File: src/rtl/core_run_ctrl_pkg.sv
// Shared types for the core run controller: FSM state encoding and verdict codes.
package core_run_ctrl_pkg;

  typedef enum logic [1:0] {
    IDLE  = 2'd0,
    RESET = 2'd1,
    RUN   = 2'd2,
    DONE  = 2'd3
  } run_state_t;

  localparam logic [1:0] FAIL_NONE    = 2'd0;
  localparam logic [1:0] FAIL_ERR     = 2'd1;
  localparam logic [1:0] FAIL_TIMEOUT = 2'd2;

endpackage

File: src/rtl/core_run_ctrl_irq_chan_timer.sv
// One interrupt channel: down-counting period timer with a sticky pending flag.
module irq_chan_timer #(
  parameter int PER_W = 8
) (
  input  logic             clk,
  input  logic             rst_n,
  input  logic             clr,
  input  logic             count_en,
  input  logic             en,
  input  logic [PER_W-1:0] period,
  input  logic             ack,
  output logic             pending
);

  logic [PER_W-1:0] cnt;
  logic [PER_W-1:0] cur;
  logic             active;
  logic             hit;

  // cnt==0 means "reload pending": the period is sampled only here, so a new
  // period value takes effect at the next reload.
  assign cur    = (cnt == '0) ? period : cnt;
  assign active = count_en && en && (period != '0);
  assign hit    = active && (cur == PER_W'(1));

  always_ff @(posedge clk) begin
    if (!rst_n || clr) begin
      cnt     <= '0;
      pending <= 1'b0;
    end else begin
      if (active) begin
        cnt <= hit ? '0 : cur - 1'b1;
      end
      if (hit) begin
        pending <= 1'b1;
      end else if (ack) begin
        pending <= 1'b0;
      end
    end
  end

endmodule

File: src/rtl/core_run_ctrl.sv
// Run controller: sequences core reset, optionally generates periodic interrupts
// (macro CORE_RUN_CTRL_IRQ_GEN_EN), and reports a pass/fail verdict per run.
//
// state | meaning
// IDLE  | waiting for start, core held in reset
// RESET | core_rst_n low for RST_CYCLES cycles
// RUN   | core running, cycle_count advancing, termination checks active
// DONE  | verdict held until the next start
module core_run_ctrl
  import core_run_ctrl_pkg::*;
#(
  parameter int RST_CYCLES     = 8,
  parameter int IRQ_CH         = 4,
  parameter int PER_W          = 8,
  parameter int CNT_W          = 16,
  parameter int TIMEOUT_CYCLES = 300,
  parameter int WFI_SETTLE     = 4
) (
  input  logic                    clk,
  input  logic                    rst_n,
  input  logic                    start,
  input  logic                    pc_init_sel,
  input  logic [IRQ_CH-1:0]       irq_en,
  input  logic [IRQ_CH*PER_W-1:0] irq_period,
  input  logic [IRQ_CH-1:0]       irq_ack,
  input  logic                    core_wfi,
  input  logic                    core_unexcp_err,
  output logic                    core_rst_n,
  output logic                    pc_init_use,
  output logic                    extenal_interrupt,
  output logic [IRQ_CH-1:0]       irq_pending,
  output logic                    busy,
  output logic                    done,
  output logic                    pass,
  output logic [1:0]              fail_code,
  output logic [CNT_W-1:0]        cycle_count
);

  localparam int RC_W = (RST_CYCLES > 1) ? $clog2(RST_CYCLES) : 1;
  localparam int SC_W = (WFI_SETTLE > 1) ? $clog2(WFI_SETTLE) : 1;

  run_state_t      state, next_state;
  logic [RC_W-1:0] rst_cnt;
  logic [SC_W-1:0] settle_cnt;
  logic            enter_reset;
  logic            terminate;
  logic            quiet;
  logic            settle_hit;
  logic            timeout_hit;

  assign quiet       = core_wfi && !extenal_interrupt;
  assign settle_hit  = quiet && (settle_cnt == SC_W'(WFI_SETTLE - 1));
  assign timeout_hit = (cycle_count == CNT_W'(TIMEOUT_CYCLES - 1));

  always_ff @(posedge clk) begin
    if (!rst_n) state <= IDLE;
    else        state <= next_state;
  end

  always_comb begin
    next_state  = state;
    enter_reset = 1'b0;
    terminate   = 1'b0;
    case (state)
      IDLE, DONE: begin
        if (start) begin
          next_state  = RESET;
          enter_reset = 1'b1;
        end
      end
      RESET: begin
        if (rst_cnt == '0) next_state = RUN;
      end
      RUN: begin
        if (core_unexcp_err || settle_hit || timeout_hit) begin
          next_state = DONE;
          terminate  = 1'b1;
        end
      end
      default: next_state = IDLE;
    endcase
  end

  always_ff @(posedge clk) begin
    if (!rst_n) begin
      rst_cnt     <= '0;
      settle_cnt  <= '0;
      cycle_count <= '0;
      pass        <= 1'b0;
      fail_code   <= FAIL_NONE;
      pc_init_use <= 1'b0;
    end else if (enter_reset) begin
      rst_cnt     <= RC_W'(RST_CYCLES - 1);
      settle_cnt  <= '0;
      cycle_count <= '0;
      pass        <= 1'b0;
      fail_code   <= FAIL_NONE;
      pc_init_use <= pc_init_sel;
    end else if (state == RESET) begin
      if (rst_cnt != '0) rst_cnt <= rst_cnt - 1'b1;
    end else if (state == RUN) begin
      if (terminate) begin
        // error outranks pass, pass outranks timeout
        pass      <= !core_unexcp_err && settle_hit;
        fail_code <= core_unexcp_err ? FAIL_ERR :
                     settle_hit      ? FAIL_NONE : FAIL_TIMEOUT;
      end else begin
        cycle_count <= cycle_count + 1'b1;
        settle_cnt  <= quiet ? settle_cnt + 1'b1 : '0;
      end
    end
  end

  assign core_rst_n = (state == RUN) || (state == DONE);
  assign busy       = (state == RESET) || (state == RUN);
  assign done       = (state == DONE);

`ifdef CORE_RUN_CTRL_IRQ_GEN_EN
  for (genvar i = 0; i < IRQ_CH; i++) begin : g_chan
    irq_chan_timer #(.PER_W(PER_W)) u_chan (
      .clk      (clk),
      .rst_n    (rst_n),
      .clr      (enter_reset),
      .count_en (state == RUN),
      .en       (irq_en[i]),
      .period   (irq_period[i*PER_W +: PER_W]),
      .ack      (irq_ack[i]),
      .pending  (irq_pending[i])
    );
  end

  always_ff @(posedge clk) begin
    if (!rst_n || enter_reset) extenal_interrupt <= 1'b0;
    else                       extenal_interrupt <= |(irq_pending & irq_en);
  end
`else
  logic unused_irq;
  assign unused_irq        = ^{irq_en, irq_period, irq_ack};
  assign irq_pending       = '0;
  assign extenal_interrupt = 1'b0;
`endif

endmodule
File: config.mk
export PLATFORM = asap7
export DESIGN_NAME = core_run_ctrl
export DESIGN_NICKNAME = d
export VERILOG_FILES = /design/src/rtl/core_run_ctrl_pkg.sv /design/src/rtl/core_run_ctrl_irq_chan_timer.sv /design/src/rtl/core_run_ctrl.sv
export SDC_FILE = /design/constraint.sdc
export NUM_CORES = 1
export LEC_CHECK = 0
export BUFFER_PORTS_ARGS = -buffer_cell BUFx3_ASAP7_75t_R
export CAP_MARGIN = 40
export CORE_MARGIN = 2.5
export CORE_UTILIZATION = 53
export CORNER = BC
export DETAILED_ROUTE_END_ITERATION = 7
export GPL_TIMING_DRIVEN = 0
export HOLD_SLACK_MARGIN = 12.0
export PLACE_DENSITY = 0.85
export SLEW_MARGIN = 20
export SYNTH_ARGS = -nofsm -noshare
export SYNTH_HDL_FRONTEND = slang
export SYNTH_SLANG_ARGS = --single-unit
File: constraint.sdc
# times in ps, capacitances in fF
create_clock -name clk -period 390 [get_ports clk]
set_input_delay 39 -clock clk [delete_from_list [all_inputs] [get_ports clk]]
set_output_delay 39 -clock clk [all_outputs]
set_load 5 [all_outputs]
After elaboration in Yosys (flattened, before gate mapping)

Index checks and enable logic that the tools add are counted.

Bits in latches: 0
Output and inout port bits: 28
Bits in registers: 27
Memories kept: 0
Logic and storage cells: 53
RAM bits: 0
ROM bits: 0

Multiply operators: 0
Equal/unequal tests: 8
Shift-type cells: 0
$lt $le $gt $ge: 0
Reductions and logical operators: 18
Bitwise operators: 3
Add/subtract/negate cells: 3
Mux-type cells: 14
Divide/modulo/power cells: 0

Operators by type and width:

| cell                                                               | count |
|---|---|
| 16-bit by 1-bit adder with 16-bit output, second input constant    | 1 |
| 16-bit by 9-bit == test with 1-bit output, second input constant   | 1 |
| 2-bit two-way mux                                                  | 6 |
| 3-bit two-way mux                                                  | 3 |
| 3-bit AND reduction                                                | 3 |
| 2-bit == test, second input constant                               | 3 |
| 2-bit != test, second input constant                               | 3 |
| 2-bit case mux with 3 select lines                                 | 1 |
| 1-bit logical OR                                                   | 4 |
| 1-bit two-way mux                                                  | 4 |
| 2-bit nonzero test                                                 | 2 |
| 2-bit OR reduction                                                 | 2 |
| 3-bit zero test                                                    | 1 |
| 1-bit inverter                                                     | 3 |
| 3-bit nonzero test                                                 | 1 |
| 3-bit by 1-bit subtractor with 3-bit output, second input constant | 1 |
| 2-bit by 1-bit adder with 2-bit output, second input constant      | 1 |
| 2-bit by 1-bit == test with 1-bit output, second input constant    | 1 |
| 1-bit logical AND                                                  | 2 |
| 2-bit zero test                                                    | 1 |
| 2-bit AND reduction                                                | 1 |
| 1-bit zero test                                                    | 1 |

Longest topological paths before layout

Gate-level depths: netlist of the first run.

Depth in word-level cells: 8
Depth in mapped cells: 7

Worst setup path after synthesis of the first run

OpenSTA, ideal clock, no wires.

Kind: reg2reg
Start point: reg cycle_count[3]
End point: reg cycle_count[1]
Required time: 374.8 ps
Path buffers: 1
Stages on the path, launching flop included: 7
Slack: 206.6 ps
Data arrival time: 168.2 ps
Cells stage by stage: DFFHQNx1 > INVx2 > AND5x1 > AO21x1 > BUFx6f > OR3x2 > AND3x2

Cells in the longest elaborated chain, start to end: 6

RTL lines:

| element                                   | RTL line             | source |
|---|---|---|
| start, declared                           | core_run_ctrl.sv:36  | `output logic [CNT_W-1:0] cycle_count` |
| start signal, assigned                    | core_run_ctrl.sv:108 | `cycle_count <= cycle_count + 1'b1;` |
| 16-bit by 9-bit == test with 1-bit output | core_run_ctrl.sv:53  | `assign timeout_hit = (cycle_count == CNT_W'(TIMEOUT_CYCLES - 1));` |
| 1-bit logical OR                          | core_run_ctrl.sv:75  | `if (core_unexcp_err \|\| settle_hit \|\| timeout_hit) begin` |
| 1-bit two-way mux                         | core_run_ctrl.sv:75  |  |
| 1-bit two-way mux                         | core_run_ctrl.sv:64  | `case (state)` |
| 1-bit inverter (no line)                  | -                    |  |
| 3-bit AND reduction (no line)             | -                    |  |

Every way passes these cells.
A chain may end at the register's enable or synchronous reset.

Worst setup path in the final report of the first run

Start point: reg state[1]
End point: out busy

Cells in the longest elaborated chain, start to end: 2
Elaborated cells between the ends (all ways): 3

RTL lines:

| element                                                                   | RTL line             | source |
|---|---|---|
| start, declared                                                           | core_run_ctrl.sv:42  | `run_state_t state, next_state;` |
| start signal, assigned                                                    | core_run_ctrl.sv:57  | `else state <= next_state;` |
| 2-bit by 1-bit == test with 1-bit output or 2-bit == test (tied branches) | core_run_ctrl.sv:115 | `assign busy = (state == RESET) \|\| (state == RUN);` |
| 1-bit logical OR (*)                                                      | core_run_ctrl.sv:115 |  |
| end, declared                                                             | core_run_ctrl.sv:32  | `output logic busy,` |

Mark *: on every way between the ends. The rest lies on a longest branch, timed or not.

==> results.json, run 1 <==
{
  "cts-root-buf": "BUFx2",
  "dpl.hpwl_um": 348,
  "netSwitchingFraction": 0.299,
  "htreeDepth": 1,
  "grt_pass1_wl_um": 686,
  "post_cts_resized": 0,
  "internal_power_uw": 162,
  "dpl_cell_area_um2": 26.1,
  "setup_tns_ps": 0,
  "vias": 1545,
  "synth_xor_area_frac": 0.0296,
  "whs_ps": 18.1,
  "timing.final.max_slew_violations": 0,
  "synth_fa_ha_area_frac": 0,
  "synth_comb_area_leader": "simple AND/OR/NAND/NOR gates",
  "firstDrtPassIters": 2,
  "drt_iter0_markers": 63,
  "dp.cells": 252,
  "grt_util_m3": 0.0747,
  "fin_crit_ps": 191,
  "ff2ff_path_depth": 6,
  "max_freq_mhz": 5230,
  "cts_tree": "built",
  "power_uw": 231,
  "status": "finished, final reports clean",
  "rsz0062_at_grt": "no",
  "cts_buffers": 3,
  "arrival_ps": 152,
  "portBuffers": 28,
  "grt_usage": 0.0386,
  "clockBufferDepth": 2,
  "die-area_um2": 131,
  "grt_pass1_vias": 1470,
  "postSynth.asyncResetShare": 0,
  "synth_area_leaders": "DFFHQNx1 36%, INVx1 5.1%, AO21x1 4.3%, AOI21x1 4.2%, AND3x1 3.9%",
  "grt_util_m4": 0.0239,
  "crit_type": "flop to primary output",
  "drv_cap": 0,
  "yosys_most_used_dff": "DFFHQNx1",
  "clockPowerShare": 0.264,
  "final_cell_area_um2": 26.7,
  "clock_latency_ps": 39,
  "hp-class": "primary input to flop",
  "globalplace.congestion": 0.530,
  "worst_slew_pin_slew_ps": 45.2,
  "row_count": 23,
  "p_leak_nw": 17.4,
  "worst_r2r_endpoint": "fail_code[0]",
  "synth.distinct_cells": 39,
  "ir_worst_vdd_uv": 3140,
  "clk_pin_slew_ps": 34,
  "yosysTopAreaCell": "DFFHQNx1",
  "synth-seq-cells": 27,
  "clkSinkCount": 27,
  "io_pins": 74,
  "synth_top_area_frac": 0.355,
  "overflow": 0,
  "final_hold_viol_count": 0,
  "synthCells": 174,
  "fin_crit_sh": 0.490,
  "timing.rr.start": "cycle_count[13]",
  "postSynthAreaPerCell_um2": 0.127,
  "yosys.area_share.simple": 0.269,
  "die_x_um": 11.5,
  "final_nets": 258,
  "grt_max_degree": 16,
  "synth_compound_area_frac": 0.224,
  "routed_wl_um": 427,
  "wl_per_cell_um": 1.66,
  "switching_power_uw": 69.1,
  "synth_area_um2": 22.2,
  "areaGrowthSynthToFinish_pct": 20.3,
  "start_util": 0.555,
  "diodes": 0,
  "top_usage_layer": "M2",
  "cp-end-kind": "primary output",
  "worstPathMaxFanout": 9,
  "cp-start-kind": "flop",
  "critPathLaunch": "state[1]",
  "synth_seq_area_share": 0.355,
  "cp.required_ps": 351,
  "die_y_um": 11.5,
  "nFillCells": 224,
  "viasPerCell": 6.01,
  "use_m2": 0.0784,
  "drive_above_1_share": 0.422,
  "comb_power_share": 0.242,
  "clock_skew_ps": 4.81,
  "detail-route-antenna-nets": 0,
  "yosys_warnings": 1,
  "fin_cells": 257,
  "slew_headroom": 0.859,
  "seqPwrFrac": 0.494,
  "crit_end": "busy",
  "rrSetupSlack_ps": 200,
  "powerDensity_nw_per_um2": 8660,
  "setup_violations": 0,
  "core_area_um2": 39.9,
  "drc_errors": 0
}
==> stage by stage <==
step	worst slack [ps]	util
2_1_floorplan	207	-
3_3_place_gp	202	0.655
3_5_place_dp	201	0.655
4_1_cts	199	0.668
5_1_grt	193	0.668
6_report	199	0.668
==> how the worst min path moves through the flow <==
stage            startpoint           end  cells past startpoint
2_1_floorplan  fail_code[1]  fail_code[1]                      1
3_3_place_gp   fail_code[1]  fail_code[1]                      1
3_5_place_dp   fail_code[1]  fail_code[1]                      1
4_1_cts         pc_init_sel   pc_init_use                      2
5_1_grt         pc_init_sel   pc_init_use                      2
6_report        pc_init_sel   pc_init_use                      2
==> critical path: stages, from the launching register on <==
cell	delay [ps]
DFFHQNx1	42
BUFx6f	19
XNOR2x1	24
INVx1	10
BUFx3	17
==> per-layer routing <==
| layer | vias to the layer above | wire [um] |
|---|---|---|
| M1 | 652 | - |
| M6 | 0 | 0 |
| M5 | 0 | 13 |
| M3 | 64 | 198 |
| M2 | 815 | 170 |
| M4 | 14 | 45 |
| M7 | - | 0 |
==> Yosys cell counts (2+ instances only) <==
| master | count |
|---|---|
| OA21x2 | 7 |
| XNOR2x2 | 3 |
| AND5x1 | 2 |
| OR5x1 | 3 |
| NAND2x2 | 3 |
| INVx2 | 3 |
| OR2x2 | 4 |
| AND3x1 | 10 |
| BUFx6f | 4 |
| INVx1 | 26 |
| AND4x1 | 2 |
| NAND2x1 | 5 |
| OR3x1 | 6 |
| AOI21x1 | 8 |
| BUFx2 | 5 |
| AND2x2 | 9 |
| OR4x1 | 2 |
| OAI21x1 | 6 |
| NOR3x1 | 3 |
| BUFx4f | 2 |
| AO21x1 | 11 |
| NOR2x1 | 2 |
| DFFHQNx1 | 27 |
| OA211x2 | 6 |
==> placed cells by master (no fill, tap or decap), drive strengths merged, types with 2 or more instances in the layout <==
cell,netlist,routed
BUF,11,44
INV,31,31
DFFHQN,27,27
AO21,11,11
AND3,11,11
AND2,9,9
AOI21,8,8
OR3,8,8
NAND2,8,8
OA21,7,7
OAI21,6,6
OA211,6,6
TIELO,1,5
OR2,4,4
XNOR2,4,4
OR5,3,3
NOR3,3,3
OR4,3,3
AND5,3,3
NOR2,2,2
AND4,2,2
==> timing repair <==
item / CTS / global route
endpoints found under the hold margin: 2 / 0
setup buffers: 0 / 0
hold buffers: 1 / 0
endpoints found under the setup margin: 0 / 0
==> logic make-up after synthesis <==
| logic type | after synthesis |
|---|---|
| other cells | 1 |
| buf+inv | 42 |
| xor+xnor | 4 |
| simple gates | 57 |
| compound gates | 43 |
| flops | 27 |
==> registers in the layout, indices dropped and copies added, names as in the netlist <==
signal	flops
cycle_count	16
fail_code	2
pass	1
pc_init_use	1
rst_cnt	3
settle_cnt	2
state	2
==> power by group through the flow <==
stage / logic, mW / registers [mW] / clock network [mW]
6_report: 0.0559 / 0.114 / 0.0610
5_1_grt: 0.0585 / 0.114 / 0.0645
3_5_place_dp: 0.0557 / 0.118 / 0
3_3_place_gp: 0.0555 / 0.118 / 0
4_1_cts: 0.0561 / 0.114 / 0.0613
2_1_floorplan: 0.0453 / 0.118 / 0
==> layout make-up <==
cell class,count,area [um2],share of cell area
plain buffers,11,1.18,0.0443
multi-input cells,104,11.6,0.435
flip-flops and latches,27,7.87,0.295
well taps,46,1.34,0.0503
tie cells,5,0.219,0.00821
repair buffers,29,2.52,0.0946
clock buffers,4,0.452,0.0170
inverters,31,1.47,0.0553
(Power assumes the default switching activity.)
==> run 2, diff against run 1 <==
--- a/config.mk
+++ b/config.mk
@@ -5,15 +5,16 @@
 export SDC_FILE = /design/constraint.sdc
 export NUM_CORES = 1
 export LEC_CHECK = 0
+export ABC_AREA = 1
 export BUFFER_PORTS_ARGS = -buffer_cell BUFx3_ASAP7_75t_R
 export CAP_MARGIN = 40
 export CORE_MARGIN = 2.5
-export CORE_UTILIZATION = 53
+export CORE_UTILIZATION = 51
 export CORNER = BC
 export DETAILED_ROUTE_END_ITERATION = 7
 export GPL_TIMING_DRIVEN = 0
 export HOLD_SLACK_MARGIN = 12.0
-export PLACE_DENSITY = 0.85
+export PLACE_DENSITY = 0.8
 export SLEW_MARGIN = 20
 export SYNTH_ARGS = -nofsm -noshare
 export SYNTH_HDL_FRONTEND = slang
==> constraint.sdc (replaced) <==
# times in ps, capacitances in fF
create_clock -name clk -period 180 [get_ports clk]
set_input_delay 18 -clock clk [delete_from_list [all_inputs] [get_ports clk]]
set_output_delay 18 -clock clk [all_outputs]
set_load 5 [all_outputs]
==> run 2 against run 1 <==
Net effect: the flow now finishes with violations (negative setup slack); clock skew rose by 0.21 ps; routed wire length rose by 35%; setup slack got worse by 200 ps; first-iteration DRC count shrank 60%; sequential power grew 120%; core utilization is 9.2 points higher; die area increased by 12%; register-to-register slack worse by 200 ps; via count grew 33%; total power grew 140%; design area rose by 36%; critical endpoint is now cycle_count[14]; largest power group unchanged.
==> results.json, run 2 <==
{
  "status": "complete, but fails checks",
  "violations": "negative setup slack",
  "ys_top_cells_by_count": "32 x NOR2x1, 31 x NAND2x1, 28 x INVx1",
  "timing.final.max_slew_violations": 0,
  "overflow": 0,
  "nFillCells": 236,
  "setup_violations": 5,
  "core_area_um2": 47.7,
  "synthCells": 220,
  "viasPerCell": 5.75,
  "firstDrtPassIters": 2,
  "critPathSlowestCell": "DFFHQNx1",
  "clock_latency_ps": 40,
  "die_x_um": 12.1,
  "finalWorstSetupSlack_ps": -2.05,
  "grt_max_degree": 15,
  "drv_cap": 0,
  "arrival_ps": 213,
  "yosys_most_used_dff": "DFFHQNx1",
  "largest_reg_flops": 16,
  "synth-seq-cells": 27,
  "synth_area_um2": 26.0,
  "final_hold_viol_count": 0,
  "p_leak_nw": 25.5,
  "ir_worst_vdd_uv": 4480,
  "worstPathMaxFanout": 5,
  "grt_pass1_vias": 1911,
  "final_cell_mix": "61 x BUFx3, 26 x NOR2x1, 24 x INVx1, 24 x NAND2x1, 24 x BUFx2",
  "die_y_um": 12.1,
  "cts_tree": "built",
  "yosysTopAreaCell": "DFFHQNx1",
  "top_register": "cycle_count",
  "setup_tns_ps": -6.49,
  "dpl_cell_area_um2": 30.4,
  "final_nets": 354,
  "final_cell_area_um2": 36.3,
  "mostFrequentLayoutCell": "BUFx3",
  "areaGrowthSynthToFinish_pct": 39.4,
  "power_uw": 554,
  "cts_buffers": 3,
  "powerDensity_nw_per_um2": 15300,
  "cp-start-kind": "flop",
  "largestRegisters": "cycle_count x16, rst_cnt x3",
  "diodes": 0,
  "detail-route-antenna-nets": 0,
  "cts-root-buf": "BUFx2",
  "postSynth.asyncResetShare": 0,
  "grt_usage": 0.0449,
  "wl_per_cell_um": 1.62,
  "dp.cells": 302,
  "hp-class": "primary input to flop",
  "yosysMostFrequentCell": "NOR2x1",
  "clockBufferDepth": 2,
  "fin_crit_sh": 1.01,
  "drc_errors": 0,
  "clock_skew_ps": 5.02,
  "globalplace.congestion": 0.515,
  "io_pins": 74,
  "fin_cells": 357,
  "crit_type": "flop to flop",
  "cp-end-kind": "flop",
  "postSynthAreaPerCell_um2": 0.118,
  "rsz0062_at_grt": "yes",
  "crit_path_cell_trace": "NOR2x2 -> BUFx3 -> NAND2x2 -> NOR2x2 -> NAND2x2 -> OA21x2 -> OAI21x1 -> AOI21x1",
  "vias": 2051,
  "yosys_warnings": 1,
  "synth.distinct_cells": 30,
  "drive_above_1_share": 0.511,
  "slew_headroom": 0.862,
  "fin_crit_ps": 182,
  "synth_top_area_frac": 0.303,
  "synth_area_leaders": "DFFHQNx1 30%, NOR2x1 11%, NAND2x1 10%, AOI21x1 8.1%, OAI21x1 5.8%",
  "clk_pin_slew_ps": 36,
  "row_count": 25,
  "die-area_um2": 147,
  "portBuffers": 28,
  "max_freq_mhz": 5490,
  "start_util": 0.545,
  "routed_wl_um": 578,
  "worst_slew_pin_slew_ps": 44.2,
  "htreeDepth": 1,
  "clkSinkCount": 27,
  "drt_iter0_markers": 25,
  "grt_pass1_wl_um": 882,
  "synth_seq_area_share": 0.303,
  "critical_path.max_stage_delay_ps": 51,
  "cp.required_ps": 211,
  "dpl.hpwl_um": 392
}
-- run 2: cell types whose count changed after synthesis, sizes merged, moves of 7 or more --
cell	previous run	this run
OR3	8	1
NAND2	8	34
AND3	11	4
OAI21	6	13
AOI21	8	18
NOR2	2	35
-- run 2: per-stage QoR --
step                      hold slack (ps)  utilization  setup slack, ps
after detailed placement             34.7        0.636            -19.3
after global routing                 11.1        0.760            -8.61
after floorplan                      18.2            -            -10.9
after CTS                            12.3        0.704            -4.37
final                                10.5        0.760            -2.05
after global placement               34.4        0.636            -18.6
-- run 2: power by group --
part	switching, mW	internal (mW)	total (mW)
registers	0.00957	0.241	0.251
clock network	0.0703	0.0300	0.100
logic	0.110	0.0925	0.202
-- run 2: routing by layer --
metal	wire, um	track usage
M2	223	0.0976
M3	279	0.0901
M4	55	0.0166
M5	20	0.0125
M6	0	0
M7	0	0
-- run 2: what timing repair did --
action                                  4_1_cts  5_1_grt
endpoints found under the setup margin       21       18
setup buffers                                19       15
resized for setup                             7       20
pin swaps                                     6       15
endpoints found under the hold margin        12        0
gates cloned                                  0        2
hold buffers                                 15        0
-- run 2: final cells by class --
cell class              count  area, um2  area share
flip-flops and latches     27       7.96       0.219
multi-input cells         146       16.4       0.451
repair buffers             79       6.93       0.191
clock buffers               4      0.292     0.00804
plain buffers              10       1.15      0.0318
well taps                  50       1.46      0.0402
tie cells                   5      0.219     0.00603
inverters                  36       1.90      0.0523
-- run 2: kinds of logic (layout without fill, tap and decap cells) --
group | after synthesis | in the layout | synth area share
AO/OA/AOI/OAI | 52 | 52 | 0.219
XOR/XNOR | 3 | 3 | 0.0185
buffers and inverters | 46 | 129 | 0.114
flip-flops | 27 | 27 | 0.303
other | 1 | 5 | 0.00168
AND/OR/NAND/NOR | 91 | 91 | 0.345
-- run 2: critical path, delay by kind of cell, from the launching register on --
kind / cells / cell delay (ps)
and+or+nand+nor: 4 / 64
DFF: 1 / 51
buffers and inverters: 1 / 19
AOI/OAI and AO/OA: 3 / 37
-- run 2: final timing paths --
kind | start | to | slack (ps) | depth (start not counted)
max | cycle_count[0] | cycle_count[14] | -2 | 8
max reg2reg | cycle_count[0] | cycle_count[14] | -2 | 8
min | rst_n | cycle_count[10] | 10 | 5
min reg2reg | fail_code[1] | fail_code[1] | 38 | 1
